===== src/rtl/mem_port_arbiter_pkg.sv =====
// Shared types for the unified memory-port arbiter: FSM states, transaction
// owner, and the width of the fetch starvation counter.
package arb_pkg;

  typedef enum logic [1:0] {
    IDLE  = 2'd0,
    ISSUE = 2'd1,
    WAIT  = 2'd2
  } arb_state_t;

  typedef enum logic {
    OWN_I = 1'b0,
    OWN_D = 1'b1
  } owner_t;

  // Wide enough for MAX_WAIT up to 15.
  localparam int STARVE_W = 4;

endpackage


===== src/rtl/mem_port_arbiter_if.sv =====
// Bundle of the fetch, data and memory-side handshake signals seen by the
// arbiter. The arbiter uses the master view; its environment uses the slave view.
interface mem_port_arbiter_if #(
  parameter int XLEN = 32
);

  // Instruction-fetch requester
  logic              IReq;
  logic [XLEN-1:0]   IAdr;
  logic [31:0]       IRdata;
  logic              IDone;

  // Load/store requester
  logic              DReq;
  logic              DWriteEn;
  logic [XLEN/8-1:0] DByteEn;
  logic [XLEN-1:0]   DAdr;
  logic [XLEN-1:0]   DWdata;
  logic [XLEN-1:0]   DRdata;
  logic              DDone;

  // Shared memory port
  logic              MemReq;
  logic              MemWriteEn;
  logic [XLEN/8-1:0] MemByteEn;
  logic [XLEN-1:0]   MemAdr;
  logic [XLEN-1:0]   MemWdata;
  logic              MemGnt;
  logic              MemRValid;
  logic [XLEN-1:0]   MemRdata;

  modport master (
    input  IReq, IAdr,
    output IRdata, IDone,
    input  DReq, DWriteEn, DByteEn, DAdr, DWdata,
    output DRdata, DDone,
    output MemReq, MemWriteEn, MemByteEn, MemAdr, MemWdata,
    input  MemGnt, MemRValid, MemRdata
  );

  modport slave (
    output IReq, IAdr,
    input  IRdata, IDone,
    output DReq, DWriteEn, DByteEn, DAdr, DWdata,
    input  DRdata, DDone,
    input  MemReq, MemWriteEn, MemByteEn, MemAdr, MemWdata,
    output MemGnt, MemRValid, MemRdata
  );

endinterface


===== src/rtl/mem_port_arbiter_pick.sv =====
// Winner select for the shared memory port: data has fixed priority, but a
// fetch that has lost MAX_WAIT arbitrations in a row is forced through.
module mem_arb_pick
  import arb_pkg::*;
#(
  parameter int MAX_WAIT = 4
) (
  input  logic   clk,
  input  logic   reset,
  input  logic   arb_en_i,   // high only while the arbiter sits in IDLE
  input  logic   ireq_i,
  input  logic   dreq_i,
  output logic   grant_o,    // some requester wins this cycle
  output owner_t owner_o
);

  localparam logic [STARVE_W-1:0] MAX_CNT = STARVE_W'(MAX_WAIT);

  logic [STARVE_W-1:0] starve_q, starve_d;
  logic                fetch_forced;

  // Pick the winner and work out the next starvation count.
  always_comb begin
    grant_o      = ireq_i | dreq_i;
    fetch_forced = (starve_q == MAX_CNT);
    owner_o      = (dreq_i && !(ireq_i && fetch_forced)) ? OWN_D : OWN_I;

    starve_d = starve_q;
    if (arb_en_i && grant_o) begin
      if (owner_o == OWN_I) begin
        starve_d = '0;
      end else if (ireq_i && (starve_q != MAX_CNT)) begin
        starve_d = starve_q + STARVE_W'(1);
      end
    end
  end

  // Starvation counter register; only moves during IDLE arbitration.
  always_ff @(posedge clk) begin
    if (reset) begin
      starve_q <= '0;
    end else begin
      starve_q <= starve_d;
    end
  end

endmodule


===== src/rtl/mem_port_arbiter.sv =====
// Shares one request/grant memory port between instruction fetch and
// load/store. One transaction is in flight at a time: IDLE picks and latches
// a winner, ISSUE holds MemReq until granted, WAIT forwards the response.
module mem_port_arbiter
  import arb_pkg::*;
#(
  parameter int XLEN     = 32,
  parameter int MAX_WAIT = 4
) (
  input  logic                clk,
  input  logic                reset,
  mem_port_arbiter_if.master  bus
);

  arb_state_t        state_q;
  owner_t            owner_q;
  logic [XLEN-1:0]   adr_q;
  logic [XLEN-1:0]   wdata_q;
  logic              we_q;
  logic [XLEN/8-1:0] be_q;

  logic   pick_grant;
  owner_t pick_owner;
  logic   resp_hit;

  mem_arb_pick #(
    .MAX_WAIT (MAX_WAIT)
  ) u_pick (
    .clk      (clk),
    .reset    (reset),
    .arb_en_i (state_q == IDLE),
    .ireq_i   (bus.IReq),
    .dreq_i   (bus.DReq),
    .grant_o  (pick_grant),
    .owner_o  (pick_owner)
  );

  // Transaction FSM; the outbound payload is captured once in IDLE and held
  // untouched through ISSUE and WAIT.
  always_ff @(posedge clk) begin
    if (reset) begin
      state_q <= IDLE;
      owner_q <= OWN_I;
      adr_q   <= '0;
      wdata_q <= '0;
      we_q    <= 1'b0;
      be_q    <= '0;
    end else begin
      case (state_q)
        IDLE: begin
          if (pick_grant) begin
            owner_q <= pick_owner;
            if (pick_owner == OWN_D) begin
              adr_q   <= bus.DAdr;
              wdata_q <= bus.DWdata;
              we_q    <= bus.DWriteEn;
              be_q    <= bus.DWriteEn ? bus.DByteEn : '0;
            end else begin
              adr_q   <= bus.IAdr;
              wdata_q <= '0;
              we_q    <= 1'b0;
              be_q    <= '0;
            end
            state_q <= ISSUE;
          end
        end
        // A response arriving alongside the grant is not a completion.
        ISSUE: begin
          if (bus.MemGnt) begin
            state_q <= WAIT;
          end
        end
        WAIT: begin
          if (bus.MemRValid) begin
            state_q <= IDLE;
          end
        end
        default: state_q <= IDLE;
      endcase
    end
  end

  // Completion is combinational on MemRValid so Done lands in the response cycle.
  always_comb begin
    resp_hit       = (state_q == WAIT) && bus.MemRValid;
    bus.IDone      = resp_hit && (owner_q == OWN_I);
    bus.DDone      = resp_hit && (owner_q == OWN_D);
    bus.IRdata     = bus.IDone ? bus.MemRdata[31:0] : '0;
    bus.DRdata     = bus.DDone ? bus.MemRdata : '0;
    bus.MemReq     = (state_q == ISSUE);
    bus.MemWriteEn = we_q;
    bus.MemByteEn  = we_q ? be_q : '0;
    bus.MemAdr     = adr_q;
    bus.MemWdata   = wdata_q;
  end

endmodule


===== src/flat_wrapper.sv =====
// flat-port wrapper written by rule: the top's interface ports become plain ports
module mem_port_arbiter_flat import arb_pkg::*;
#(
  parameter int XLEN     = 32,
  parameter int MAX_WAIT = 4
)
  (clk, reset, bus_IReq, bus_IAdr, bus_IRdata, bus_IDone, bus_DReq, bus_DWriteEn, bus_DByteEn, bus_DAdr, bus_DWdata, bus_DRdata, bus_DDone, bus_MemReq, bus_MemWriteEn, bus_MemByteEn, bus_MemAdr, bus_MemWdata, bus_MemGnt, bus_MemRValid, bus_MemRdata);
  mem_port_arbiter_if #(.XLEN(XLEN)) bus_i ();
  input  logic clk;
  input  logic reset;
  input wire logic [$bits(bus_i.IReq)-1:0] bus_IReq;
  input wire logic [$bits(bus_i.IAdr)-1:0] bus_IAdr;
  output wire logic [$bits(bus_i.IRdata)-1:0] bus_IRdata;
  output wire logic [$bits(bus_i.IDone)-1:0] bus_IDone;
  input wire logic [$bits(bus_i.DReq)-1:0] bus_DReq;
  input wire logic [$bits(bus_i.DWriteEn)-1:0] bus_DWriteEn;
  input wire logic [$bits(bus_i.DByteEn)-1:0] bus_DByteEn;
  input wire logic [$bits(bus_i.DAdr)-1:0] bus_DAdr;
  input wire logic [$bits(bus_i.DWdata)-1:0] bus_DWdata;
  output wire logic [$bits(bus_i.DRdata)-1:0] bus_DRdata;
  output wire logic [$bits(bus_i.DDone)-1:0] bus_DDone;
  output wire logic [$bits(bus_i.MemReq)-1:0] bus_MemReq;
  output wire logic [$bits(bus_i.MemWriteEn)-1:0] bus_MemWriteEn;
  output wire logic [$bits(bus_i.MemByteEn)-1:0] bus_MemByteEn;
  output wire logic [$bits(bus_i.MemAdr)-1:0] bus_MemAdr;
  output wire logic [$bits(bus_i.MemWdata)-1:0] bus_MemWdata;
  input wire logic [$bits(bus_i.MemGnt)-1:0] bus_MemGnt;
  input wire logic [$bits(bus_i.MemRValid)-1:0] bus_MemRValid;
  input wire logic [$bits(bus_i.MemRdata)-1:0] bus_MemRdata;
  assign bus_i.IReq = bus_IReq;
  assign bus_i.IAdr = bus_IAdr;
  assign bus_IRdata = bus_i.IRdata;
  assign bus_IDone = bus_i.IDone;
  assign bus_i.DReq = bus_DReq;
  assign bus_i.DWriteEn = bus_DWriteEn;
  assign bus_i.DByteEn = bus_DByteEn;
  assign bus_i.DAdr = bus_DAdr;
  assign bus_i.DWdata = bus_DWdata;
  assign bus_DRdata = bus_i.DRdata;
  assign bus_DDone = bus_i.DDone;
  assign bus_MemReq = bus_i.MemReq;
  assign bus_MemWriteEn = bus_i.MemWriteEn;
  assign bus_MemByteEn = bus_i.MemByteEn;
  assign bus_MemAdr = bus_i.MemAdr;
  assign bus_MemWdata = bus_i.MemWdata;
  assign bus_i.MemGnt = bus_MemGnt;
  assign bus_i.MemRValid = bus_MemRValid;
  assign bus_i.MemRdata = bus_MemRdata;
  mem_port_arbiter #(.XLEN(XLEN), .MAX_WAIT(MAX_WAIT)) u_core (.clk(clk), .reset(reset), .bus(bus_i));
endmodule

===== config.mk =====
export PLATFORM = ihp-sg13g2
export DESIGN_NAME = mem_port_arbiter_flat
export DESIGN_NICKNAME = d
export VERILOG_FILES = /design/src/rtl/mem_port_arbiter_pkg.sv /design/src/rtl/mem_port_arbiter_if.sv /design/src/rtl/mem_port_arbiter_pick.sv /design/src/rtl/mem_port_arbiter.sv /design/src/flat_wrapper.sv
export SDC_FILE = /design/constraint.sdc
export NUM_CORES = 1
export LEC_CHECK = 0
export BUFFER_PORTS_ARGS = -buffer_cell sg13g2_buf_2
export CAP_MARGIN = 25
export CELL_PAD_IN_SITES_DETAIL_PLACEMENT = 1
export CELL_PAD_IN_SITES_GLOBAL_PLACEMENT = 2
export CORE_ASPECT_RATIO = 1.2
export CORE_MARGIN = 24
export CORE_UTILIZATION = 28
export CTS_CLUSTER_SIZE = 7
export DETAILED_ROUTE_END_ITERATION = 8
export PLACE_DENSITY_LB_ADDON = 0.1
export RECOVER_POWER = 100
export SYNTH_ARGS = -nofsm -noshare
export SYNTH_HDL_FRONTEND = slang
export SYNTH_SLANG_ARGS = --single-unit

===== constraint.sdc =====
create_clock -name clk -period 1.8 [get_ports clk]
set_clock_uncertainty 0.1 [all_clocks]
set_input_delay 0.54 -clock clk [delete_from_list [all_inputs] [get_ports clk]]
set_output_delay 0.54 -clock clk [all_outputs]
set_load 0.1 [all_outputs]

[Word-level counts from Yosys, hierarchy flattened]
Cells that the tools add are included.
Cells by class
  muxes and demuxes: 15
  $add $sub $neg: 1
  eq/ne operators: 8
  reduce and logical (&&, ||, !) cells: 12
  bitwise gates (word level): 2
Operator list (number)
  $mux 32: 4
  $mux 4: 5
  $logic_and 1x1->1: 7
  $mux 2: 3
  $pmux 2 s3: 1
  $add 4x1->4 const B: 1
  $eq 4x3->1 const B: 1
  $ne 2x1->1 const B: 2
  $ne 2x2->1 const B: 2
  $ne 4x3->1 const B: 1
  $reduce_and 2->1: 2
  $reduce_and 3->1: 1
  $eq 2x1->1 const B: 1
  $eq 2x2->1 const B: 1
  $logic_not 2->1: 1
  $mux 1: 2
  $logic_not 1->1: 1
  $not 1->1: 1
  $or 1x1->1: 1
Storage, ports and cells
  logic and storage cells: 45
  register bits: 76
  input bits: 139
  output and inout bits: 136

[Longest topological paths before layout]
Gate-level depths: netlist of run 1.
  depth in word-level cells: 7
  depth in mapped cells: 7
  gate-level depth less buffers: 4

[Cells and area by module]
A second synthesis of run 1 with hierarchy kept.
Unflattened totals
  cells, all modules: 478
  area, all modules: 8001.4 µm²
By module, submodules not included
  mem_port_arbiter: area each 7551.5 µm², instances 1, seq. area each 3527.2 µm², cells an instance 448
  mem_arb_pick: area each 449.9 µm², instances 1, seq. area each 196.0 µm², cells an instance 30

[Least setup slack after synthesis of run 1]
Ideal clock, no wire load.
  path type: input to output
  start point: input port bus_MemRValid
  end point: output port bus_IRdata[10]
  data arrival time: 1.422 ns
  required time: 1.160 ns
  stages: 4
  path buffers: 1
  slack: -0.262 ns
  cell sequence: inv_1 -> nor4_2 -> buf_8 -> and2_1
Between the ends
  cells in the longest elaborated chain, start to end: 3
Ends and longest elaborated chain
  start: declaration: RTL line flat_wrapper.sv:28  | input wire logic [$bits(bus_i.MemRValid)-1:0] bus_MemRValid;
  $logic_and 1x1->1: RTL line mem_port_arbiter.sv:85  | resp_hit = (state_q == WAIT) && bus.MemRValid;
  $logic_and 1x1->1: RTL line mem_port_arbiter.sv:86  | bus.IDone = resp_hit && (owner_q == OWN_I);
  named net bus_IDone: RTL line flat_wrapper.sv:14  | output wire logic [$bits(bus_i.IDone)-1:0] bus_IDone;
  $mux 32: RTL line mem_port_arbiter.sv:88  | bus.IRdata = bus.IDone ? bus.MemRdata[31:0] : '0;
  end: declaration: RTL line flat_wrapper.sv:13  | output wire logic [$bits(bus_i.IRdata)-1:0] bus_IRdata;
The timed path passes the listed nets, and every way through them passes these cells.

[Worst setup path in the final report of run 1]
  start point: input port bus_MemRValid
  end point: output port bus_IRdata[13]
Between the ends
  cells in the longest elaborated chain, start to end: 3
Ends and longest elaborated chain (RTL line)
  $logic_and 1x1->1: mem_port_arbiter.sv:85
  $logic_and 1x1->1: mem_port_arbiter.sv:86
  $mux 32: mem_port_arbiter.sv:88
Every way passes these cells.

==> results.cfg, run 1 <==
[global_routing]
grt_pass1_vias = 5770
grt_antenna_before_repair = 0
grt_max_degree = 17
grt_pass1_wl_um = 48500
grtUsageTotal_pct = 8.99
grt-ovfl-total = 0

[worst_setup_path]
max_stage_delay_ns = 0.16
worstPathArrival_ns = 1.24
startpoint_type = input port
cpMaxStageDelayCell = nor4_2
cp_top_family = buffers and inverters
worstPathRequired_ns = 1.16
crit_path_cell_trace = buf_16 > inv_8 > nor4_2 > buf_8 > buf_8 > and2_2 > buf_16
critPathKind = in -> out
endpoint_kind = primary output
crit_path_max_fanout = 7
path_buf_inv = 5

[synth]
synth_top_area_share_pct = 43.6
ys_types = 25
netlist.top_cell.by_area = dfrbpq_1
synth_seq_cells = 76
yosys_warnings = 1
syn_area_um2 = 8550
synth.area.top_cells = dfrbpq_1, and2_1, a221oi_1
yosysSeqAreaShare_pct = 43.6
syn_area_per_cell_um2 = 15.5
synthesis.instances = 553

[placement]
gp_congestion = 0.607
dp_hpwl_um = 29500
post-place-ws_ns = -0.172
portBuffers = 274

[timing]
maxSlewHeadroom_pct = 81.1
finalCritPeriodShare_pct = 104
period_needed_ns = 1.88
hold_viol = 0
drv_slew = 0
timing.final.ws_setup_ns = -0.0771
fmaxAchievable_ghz = 0.533
worstMarginPinSlew_ns = 0.473
rsz0062_at_grt = yes
drv_fanout = 1
final-setup-viol-count = 55

[clocking]
cts_made_buffers = 17
clk_pin_slew_worst_paths_ns = 0.03
htree_num_levels = 4
clockBufferDepth = 2
cts_tree = built
hold_buffers = 0
cts_root_buf = buf_8
clkLatencyLatePin_ns = 0.29
clkSinkCount = 76

[power]
vdd_drop_max_mv = 10.0
power.leakage_nw = 989
powerDensity_nw_per_um2 = 367

[routing]
wl_metal2_um = 18700
metal3_length_um = 15000
dr_wl_metal4_um = 408
drt-pass1-iter-count = 4
wl_per_cell_um = 35.2
antenna_left = 0
drt-initial-drc-count = 216
via_per_inst = 5.43
route.detailed.drc = 0
wl_um = 34200
vias = 5272

[die]
initial_utilization_pct = 29.0
coreArea_um2 = 29500
num_rows = 49
die_w_um = 207
tapCellCount = 0
die-area_um2 = 49700
boundaryPins = 275
die_y_um = 239

[run]
maxCapViolCount = 0

[cells_and_area]
layout_commonest_cell = buf_1
final_cell_mix = buf_1, buf_2, buf_16, tiehi, dfrbpq_1
antenna_cells = 0
syn_to_final_growth_pct = 76.5
fin_util_pct = 51.1
finalNetCount = 1108
nFillCells = 2002
drive_gt1_share_pct = 36.1

[run_status]
status = finished, violations left
violations = fanout limit, setup timing

[min_path]
hp-class = reg -> reg
[power by group]
group / switching [mW] / total (mW) / internal, mW
clock: 0.582 / 1.92 / 1.33
sequential: 0.0450 / 2.49 / 2.45
combinational: 0.811 / 1.13 / 0.315
total: 1.44 / 5.54 / 4.10
[worst register-to-register path, stage delays in order (launching register included)]
cell      delay [ns]
dfrbpq_2        0.19
buf_1           0.10
nor2_1          0.28
nand2_1         0.23
buf_1           0.20
buf_1           0.19
buf_2           0.15
nand2_1         0.05
a21oi_1         0.06
[metrics by stage]
step                      std cells  TNS, ns  hold WS, ns  area [um2]  total power, mW
after floorplan                 628    -2.69        0.177        9220             3.27
after global placement          942    -3.44        0.180       14200             3.65
after detailed placement        942    -6.00        0.189       14200             3.67
after CTS                       970    -3.03        0.197       15200             5.63
after global routing            971    -5.11        0.210       15100             5.75
final                           971    -2.29        0.194       15100             5.54
[Yosys cell counts, drive strengths merged]
library cell	n
nand3	37
inv	35
o21ai	34
and2	71
a22oi	2
buf	63
nand2	42
a221oi	32
and3	3
nand4	39
tiehi	1
nor4	2
dfrbpq	76
or2	1
nor2	5
nor2b	36
a21oi	74
[repair_timing]
action | 4_1_cts | 5_1_grt
setup endpoints to repair | 66 | 63
pin swaps | 32 | 2
setup buffers | 7 | 1
gates resized for setup | 29 | 3
gates cloned | 0 | 0
[cell type report]
class,instances,area (um2),share of cell area (%)
clock inverters,4,21.8,0.144
multi-input cells,378,3900,25.8
inverters,35,205,1.36
tie cells,76,552,3.66
repair buffers,385,5930,39.3
flip-flops and latches,76,3730,24.7
clock buffers,17,749,4.97
[registers in the layout (all words and copies together) (netlist names)]
name                    flops
u_core.state_q              2
u_core.owner_q              1
u_core.bus.MemWdata        32
u_core.bus.MemAdr          32
u_core.bus.MemWriteEn       1
u_core.u_pick.starve_q      4
u_core.be_q                 4
[final timing paths]
path | startpoint | to | slack (ns) | cells after the start
setup reg to reg | u_core.state_q[0] | u_core.bus.MemWdata[13] | 0.12 | 8
hold reg to reg | u_core.bus.MemWdata[25] | u_core.bus.MemWdata[25] | 0.19 | 2
setup / recovery | bus_MemRValid | bus_IRdata[13] | -0.08 | 7
hold / removal | u_core.bus.MemWdata[25] | u_core.bus.MemWdata[25] | 0.19 | 2
[cells by family after synthesis]
family | synth area share [%]
other cells | 0.0849
compound gates | 19.1
buf+inv | 12.0
flops | 43.6
simple gates | 25.3
[metal layers]
layer | track usage (%) | share of wire (%)
Metal3 | 14.1 | 44
Metal4 | 0.0870 | 1.2
Metal2 | 22.6 | 55
Metal5 | 0 | 0
No activity file was read; power rests on OpenSTA's default activity.
==> inputs of run 2 (changes only) <==
--- a/config.mk
+++ b/config.mk
@@ -5,17 +5,18 @@
 export SDC_FILE = /design/constraint.sdc
 export NUM_CORES = 1
 export LEC_CHECK = 0
-export BUFFER_PORTS_ARGS = -buffer_cell sg13g2_buf_2
 export CAP_MARGIN = 25
 export CELL_PAD_IN_SITES_DETAIL_PLACEMENT = 1
 export CELL_PAD_IN_SITES_GLOBAL_PLACEMENT = 2
 export CORE_ASPECT_RATIO = 1.2
 export CORE_MARGIN = 24
-export CORE_UTILIZATION = 28
+export CORE_UTILIZATION = 37
 export CTS_CLUSTER_SIZE = 7
 export DETAILED_ROUTE_END_ITERATION = 8
+export DONT_BUFFER_PORTS = 1
 export PLACE_DENSITY_LB_ADDON = 0.1
 export RECOVER_POWER = 100
+export SKIP_LAST_GASP = 1
 export SYNTH_ARGS = -nofsm -noshare
 export SYNTH_HDL_FRONTEND = slang
 export SYNTH_SLANG_ARGS = --single-unit
==> run 2 against run 1 <==
The flow still finishes with violations (fanout limit, setup timing). Clock power hardly changed. Cell count is 26% lower. Sequential share of layout area is 4.8 points higher. Combinational power is 59% lower. Flip-flop and latch count stayed put. Sequential power is 17% higher. First-iteration DRC count is 30% higher. Largest power group unchanged. Register-to-register slack better by 0.13 ns. Hold slack worse by 0.0015 ns. Core utilization is 4.9 points higher. Die area is 19% lower. Critical path depth is 1 lower. Highest routed layer unchanged.
==> results.cfg, run 2 (synthesis results as in run 1) <==
[cells_and_area]
syn_to_final_growth_pct = 47.9
fin_area_um2 = 12600
final_cell_mix = buf_16, tiehi, dfrbpq_1, and2_2, buf_1
drive_gt1_share_pct = 27.1
nFillCells = 1426
layout_commonest_cell = buf_16
antenna_cells = 0
finalNetCount = 856
multi_input_area_um2 = 3890
fin_cells = 719
register_area_um2 = 3730

[worst_setup_path]
endpoint_kind = primary output
crit_path_max_fanout = 6
crit_start = bus_MemRValid
worstPathRequired_ns = 1.16
critPathKind = in -> out
startpoint_type = input port
worstPathArrival_ns = 1.18
r2r_start = u_core.state_q[0]

[clocking]
hold_buffers = 0
clk_pin_slew_worst_paths_ns = 0.03
clockBufferDepth = 2
htree_num_levels = 4
cts_made_buffers = 17
clkLatencyLatePin_ns = 0.29
clkSinkCount = 76
cts_root_buf = buf_8
cts_tree = built

[routing]
via_per_inst = 6.31
antenna_left = 0
dr_wl_metal4_um = 619
drt-initial-drc-count = 281
wl_per_cell_um = 41.6
wl_um = 29900
wl_metal2_um = 16300
route.detailed.drc = 0
vias = 4538
metal3_length_um = 12900
drt-pass1-iter-count = 5

[die]
coreArea_um2 = 22500
initial_utilization_pct = 37.9
boundaryPins = 275
num_rows = 43
tapCellCount = 0
die-area_um2 = 40100
die_y_um = 214
die_w_um = 187

[timing]
drv_fanout = 1
worstMarginPinSlew_ns = 0.491
timing.final.ws_setup_ns = -0.0225
maxSlewHeadroom_pct = 80.4
fmaxAchievable_ghz = 0.549
period_needed_ns = 1.82
final-setup-viol-count = 23
rsz0062_at_grt = yes
drv_slew = 0
hold_viol = 0
finalCritPeriodShare_pct = 101

[placement]
dp.cells = 693
dp_hpwl_um = 24700
portBuffers = 0
dpl-instance-area_um2 = 11800
gp_congestion = 0.631
post-place-ws_ns = -0.0484

[run]
maxCapViolCount = 0

[power]
powerDensity_nw_per_um2 = 419
vdd_drop_max_mv = 5.46
p_total_mw = 5.29
power.leakage_nw = 701

[run_status]
violations = fanout limit, setup timing
status = finished, violations left

[global_routing]
grt_max_degree = 104
grt-ovfl-total = 0
grt_pass1_vias = 4664
grt_pass1_wl_um = 42000
grtUsageTotal_pct = 9.91
grt_antenna_before_repair = 0

[min_path]
hold_start = u_core.be_q[2]
hp-class = reg -> reg
-- run 2: changes by cell type in the layout (fill, tap and decap cells not counted), sizes merged --
cell / change
buf: -252
-- run 2: final cells by class --
cell class                      instances  share of cell area (%)
Clock inverter                          4                   0.172
Tie cell                               76                    4.37
Clock buffer                           17                    5.93
Timing Repair Buffer                  133                    27.6
Multi-Input combinational cell        378                    30.8
Sequential cell                        76                    29.5
Inverter                               35                    1.65
-- run 2: layer usage --
layer	vias up	share of wire (%)	track usage, %
Metal1	2240	-	-
Metal2	2226	55	26.1
Metal3	72	43	14.7
Metal4	0	2.1	0.0449
Metal5	-	0	0
-- run 2: what timing repair did --
item / in CTS / in global routing
pin swaps: 10 / 14
gates resized for setup: 13 / 6
setup buffers: 2 / 3
cloned: 0 / 0
endpoints found under the setup margin: 51 / 55
-- run 2: power by group --
group,switching (mW),internal [mW]
registers,0.471,2.45
logic,0.274,0.184
clock network,0.581,1.33
-- run 2: stage by stage --
stage                     utilization, %  hold WS [ns]  TNS (ns)
after floorplan                        -         0.177     -2.69
after global placement              52.3         0.186   -0.0518
after detailed placement            52.3         0.187    -0.884
after CTS                           56.0         0.195    -0.101
after global routing                56.0         0.201     -2.61
final                               56.0         0.192    -0.224
-- run 2: worst paths after layout --
check	slack [ns]	depth (start not counted)	end
max reg2reg	0.25	7	u_core.bus.MemWdata[17]
max	-0.02	6	bus_IRdata[21]
min	0.19	2	u_core.be_q[2]
min reg2reg	0.19	2	u_core.be_q[2]
-- run 2: critical path, stage by stage --
cell,delay (ns)
inv_8,0.02
nor4_2,0.12
buf_2,0.15
buf_4,0.13
and2_2,0.13
buf_16,0.09
==> inputs of run 3 (changes only) <==
--- a/config.mk
+++ b/config.mk
@@ -5,6 +5,7 @@
 export SDC_FILE = /design/constraint.sdc
 export NUM_CORES = 1
 export LEC_CHECK = 0
+export ABC_AREA = 1
 export CAP_MARGIN = 25
 export CELL_PAD_IN_SITES_DETAIL_PLACEMENT = 1
 export CELL_PAD_IN_SITES_GLOBAL_PLACEMENT = 2
==> constraint.sdc (replaced) <==
create_clock -name clk -period 2.1 [get_ports clk]
set_clock_uncertainty 0.1 [all_clocks]
set_input_delay 0.63 -clock clk [delete_from_list [all_inputs] [get_ports clk]]
set_output_delay 0.63 -clock clk [all_outputs]
set_load 0.1 [all_outputs]
==> run 3 against run 2 <==
The run ends with fanout limit unresolved. Synthesized area down 11%. Critical endpoint is now bus_IRdata[23]. Clock-buffer cell count is the same. Cell area shrank 16%. Synthesized cell count is 3.8% higher. Flip-flop and latch count did not move. Clock power down 15%. Power decreased by 17%. Non-clock buffer count down 13.
==> results.cfg, run 3 <==
[run_status]
status = finished, violations left
violations = fanout limit

[synth]
synthesis.instances = 574
yosys_warnings = 1
ys_types = 23
ys.flop_type = dfrbpq_1
synth_top_area_share_pct = 48.9
syn_area_um2 = 7610
synth.area.top_cells = dfrbpq_1, nor2_1, nand3_1
synth_common_cells = inv_1, nor2_1, nand2_1
yosysSeqAreaShare_pct = 48.9
syn_area_per_cell_um2 = 13.3
netlist.top_cell.by_area = dfrbpq_1
synth_most_common_cell = inv_1
synth_seq_cells = 76

[power]
power.leakage_nw = 576
p_int_mw = 3.34
p_seq_share_pct = 55.4
combPwrFrac_pct = 7.7
swShare_pct = 24.2
clkPwrFrac_pct = 36.9
switchingPower_mw = 1.07
vdd_drop_max_mv = 20.7
powerDensity_nw_per_um2 = 417

[clocking]
cts_tree = built
clkLatencyLatePin_ns = 0.29
clockBufferDepth = 2
cts_root_buf = buf_8
htree_num_levels = 4
hold_buffers = 0
clk_pin_slew_worst_paths_ns = 0.03
cts_made_buffers = 17
clkSinkCount = 76

[cells_and_area]
nFillCells = 1414
drive_gt1_share_pct = 20.9
layout_commonest_cell = inv_1
register_area_um2 = 3720
syn_to_final_growth_pct = 38.9
fin_area_um2 = 10600
fin_cells = 748
antenna_cells = 0
finalNetCount = 885
final_cell_mix = inv_1, nand2_1, dfrbpq_1, tiehi, nand3_1
multi_input_area_um2 = 3070

[timing]
finalCritPeriodShare_pct = 96.4
maxSlewHeadroom_pct = 80.9
worstMarginPinSlew_ns = 0.480
drv_fanout = 1
hold_viol = 0
drv_slew = 0
fmaxAchievable_ghz = 0.494
tns_ns = 0
rsz0062_at_grt = no
final-setup-viol-count = 0
period_needed_ns = 2.02

[worst_setup_path]
rrSetupSlack_ns = 0.61
crit_path_max_fanout = 7
r2r_cells = 9
worstPathArrival_ns = 1.29
crit_start = bus_MemRValid
worst_r2r_endpoint = u_core.bus.MemAdr[24]
endpoint_kind = primary output
r2r_start = u_core.u_pick.starve_q[2]
critPathKind = in -> out
worstPathRequired_ns = 1.37
startpoint_type = input port

[placement]
gp_congestion = 0.669
dpl-instance-area_um2 = 9980
dp_hpwl_um = 22100
dp.cells = 727
portBuffers = 0

[global_routing]
grt-ovfl-total = 0
metal3_usage_pct = 15.4
grtUsagemetal4_pct = 0
grt_max_degree = 77
metal2_usage_pct = 22.3
grt_antenna_before_repair = 0
grtUsageTotal_pct = 9.28
grt_pass1_vias = 4374
grt_pass1_wl_um = 36300
grt-busiest-layer = Metal2

[die]
die-area_um2 = 36700
boundaryPins = 275
coreArea_um2 = 19700
num_rows = 40
die_w_um = 179
tapCellCount = 0
initial_utilization_pct = 38.5
die_y_um = 205

[routing]
via_per_inst = 5.48
route.detailed.drc = 0
wl_um = 25600
drt-pass1-iter-count = 4
drt-initial-drc-count = 197
antenna_left = 0
vias = 4097
wl_metal2_um = 12900
wl_per_cell_um = 34.3
dr_wl_metal4_um = 337
metal3_length_um = 12400

[min_path]
worst_hold_path.num_cells = 2
hp-class = reg -> reg
hold_start = u_core.be_q[2]
hold-path-endpoint = u_core.be_q[2]

[run]
maxCapViolCount = 0
[run 3: cell count changes in the layout (fill, tap and decap cells not counted), moves of 30 or more]
cell	before	now
nand4_1	39	0
nand2_1	42	82
and2_2	57	0
nor2b_1	35	1
nor2_1	4	39
buf_8	11	53
o21ai_1	34	1
buf_16	77	16
nor2_2	1	62
a21oi_2	30	0
inv_1	37	115
nand3_1	37	72
a221oi_1	32	1
a22oi_1	2	32
[run 3: cells by family (layout without fill, tap and decap cells)]
| group | after synthesis | count (layout) | share of synthesized area [%] |
|---|---|---|---|
| AO/OA/AOI/OAI | 78 | 78 | 10.1 |
| XOR/XNOR | 1 | 1 | 0.191 |
| buffers and inverters | 155 | 254 | 13.4 |
| flip-flops | 76 | 76 | 48.9 |
| other | 1 | 76 | 0.0954 |
| AND/OR/NAND/NOR | 263 | 263 | 27.2 |
[run 3: layout make-up]
class	count	area share, %
repair buffers	120	17.3
flip-flops and latches	76	35.2
clock buffers	17	7.09
multi-input cells	342	29.1
tie cells	76	5.22
inverters	113	5.89
clock inverters	4	0.206
[run 3: power by group through the flow]
stage	logic, mW	clock network (mW)	registers [mW]
global placement	0.333	0	2.46
detailed placement	0.343	0	2.46
CTS	0.345	1.66	2.45
finish	0.338	1.63	2.44
floorplan	0.278	0	2.43
global route	0.382	1.71	2.45
[run 3: through the flow]
stage	utilization [%]	hold WS, ns	power [mW]	setup slack [ns]
CTS	54.5	0.211	4.45	0.0324
finish	53.5	0.209	4.40	0.0754
global placement	50.6	0.196	2.79	0.0900
detailed placement	50.6	0.202	2.81	0.0349
floorplan	-	0.183	2.71	-0.355
global route	53.5	0.227	4.55	0.00899
[run 3: per-layer routing]
metal,vias up,part of all wire (%)
Metal5,-,0
Metal2,1927,50
Metal4,0,1.3
Metal1,2118,-
Metal3,52,48
[run 3: how the worst max path moves through the flow]
stage	end	slack (ns)	cells after the start
after floorplan	bus_IRdata[0]	-0.36	5
after global placement	bus_IRdata[7]	0.09	6
after detailed placement	bus_IRdata[30]	0.03	6
after CTS	bus_IRdata[30]	0.03	6
after global routing	bus_IRdata[14]	0.009	6
final	bus_IRdata[23]	0.08	6
[run 3: critical path, stage by stage]
cell	delay [ns]
nand3_1	0.12
nor2_2	0.12
inv_4	0.06
buf_2	0.12
nor2_1	0.11
buf_8	0.14
[run 3: what timing repair did]
action | CTS | global route
gates resized for setup | 0 | 1
setup buffers | 0 | 0
setup endpoints to repair | 0 | 5
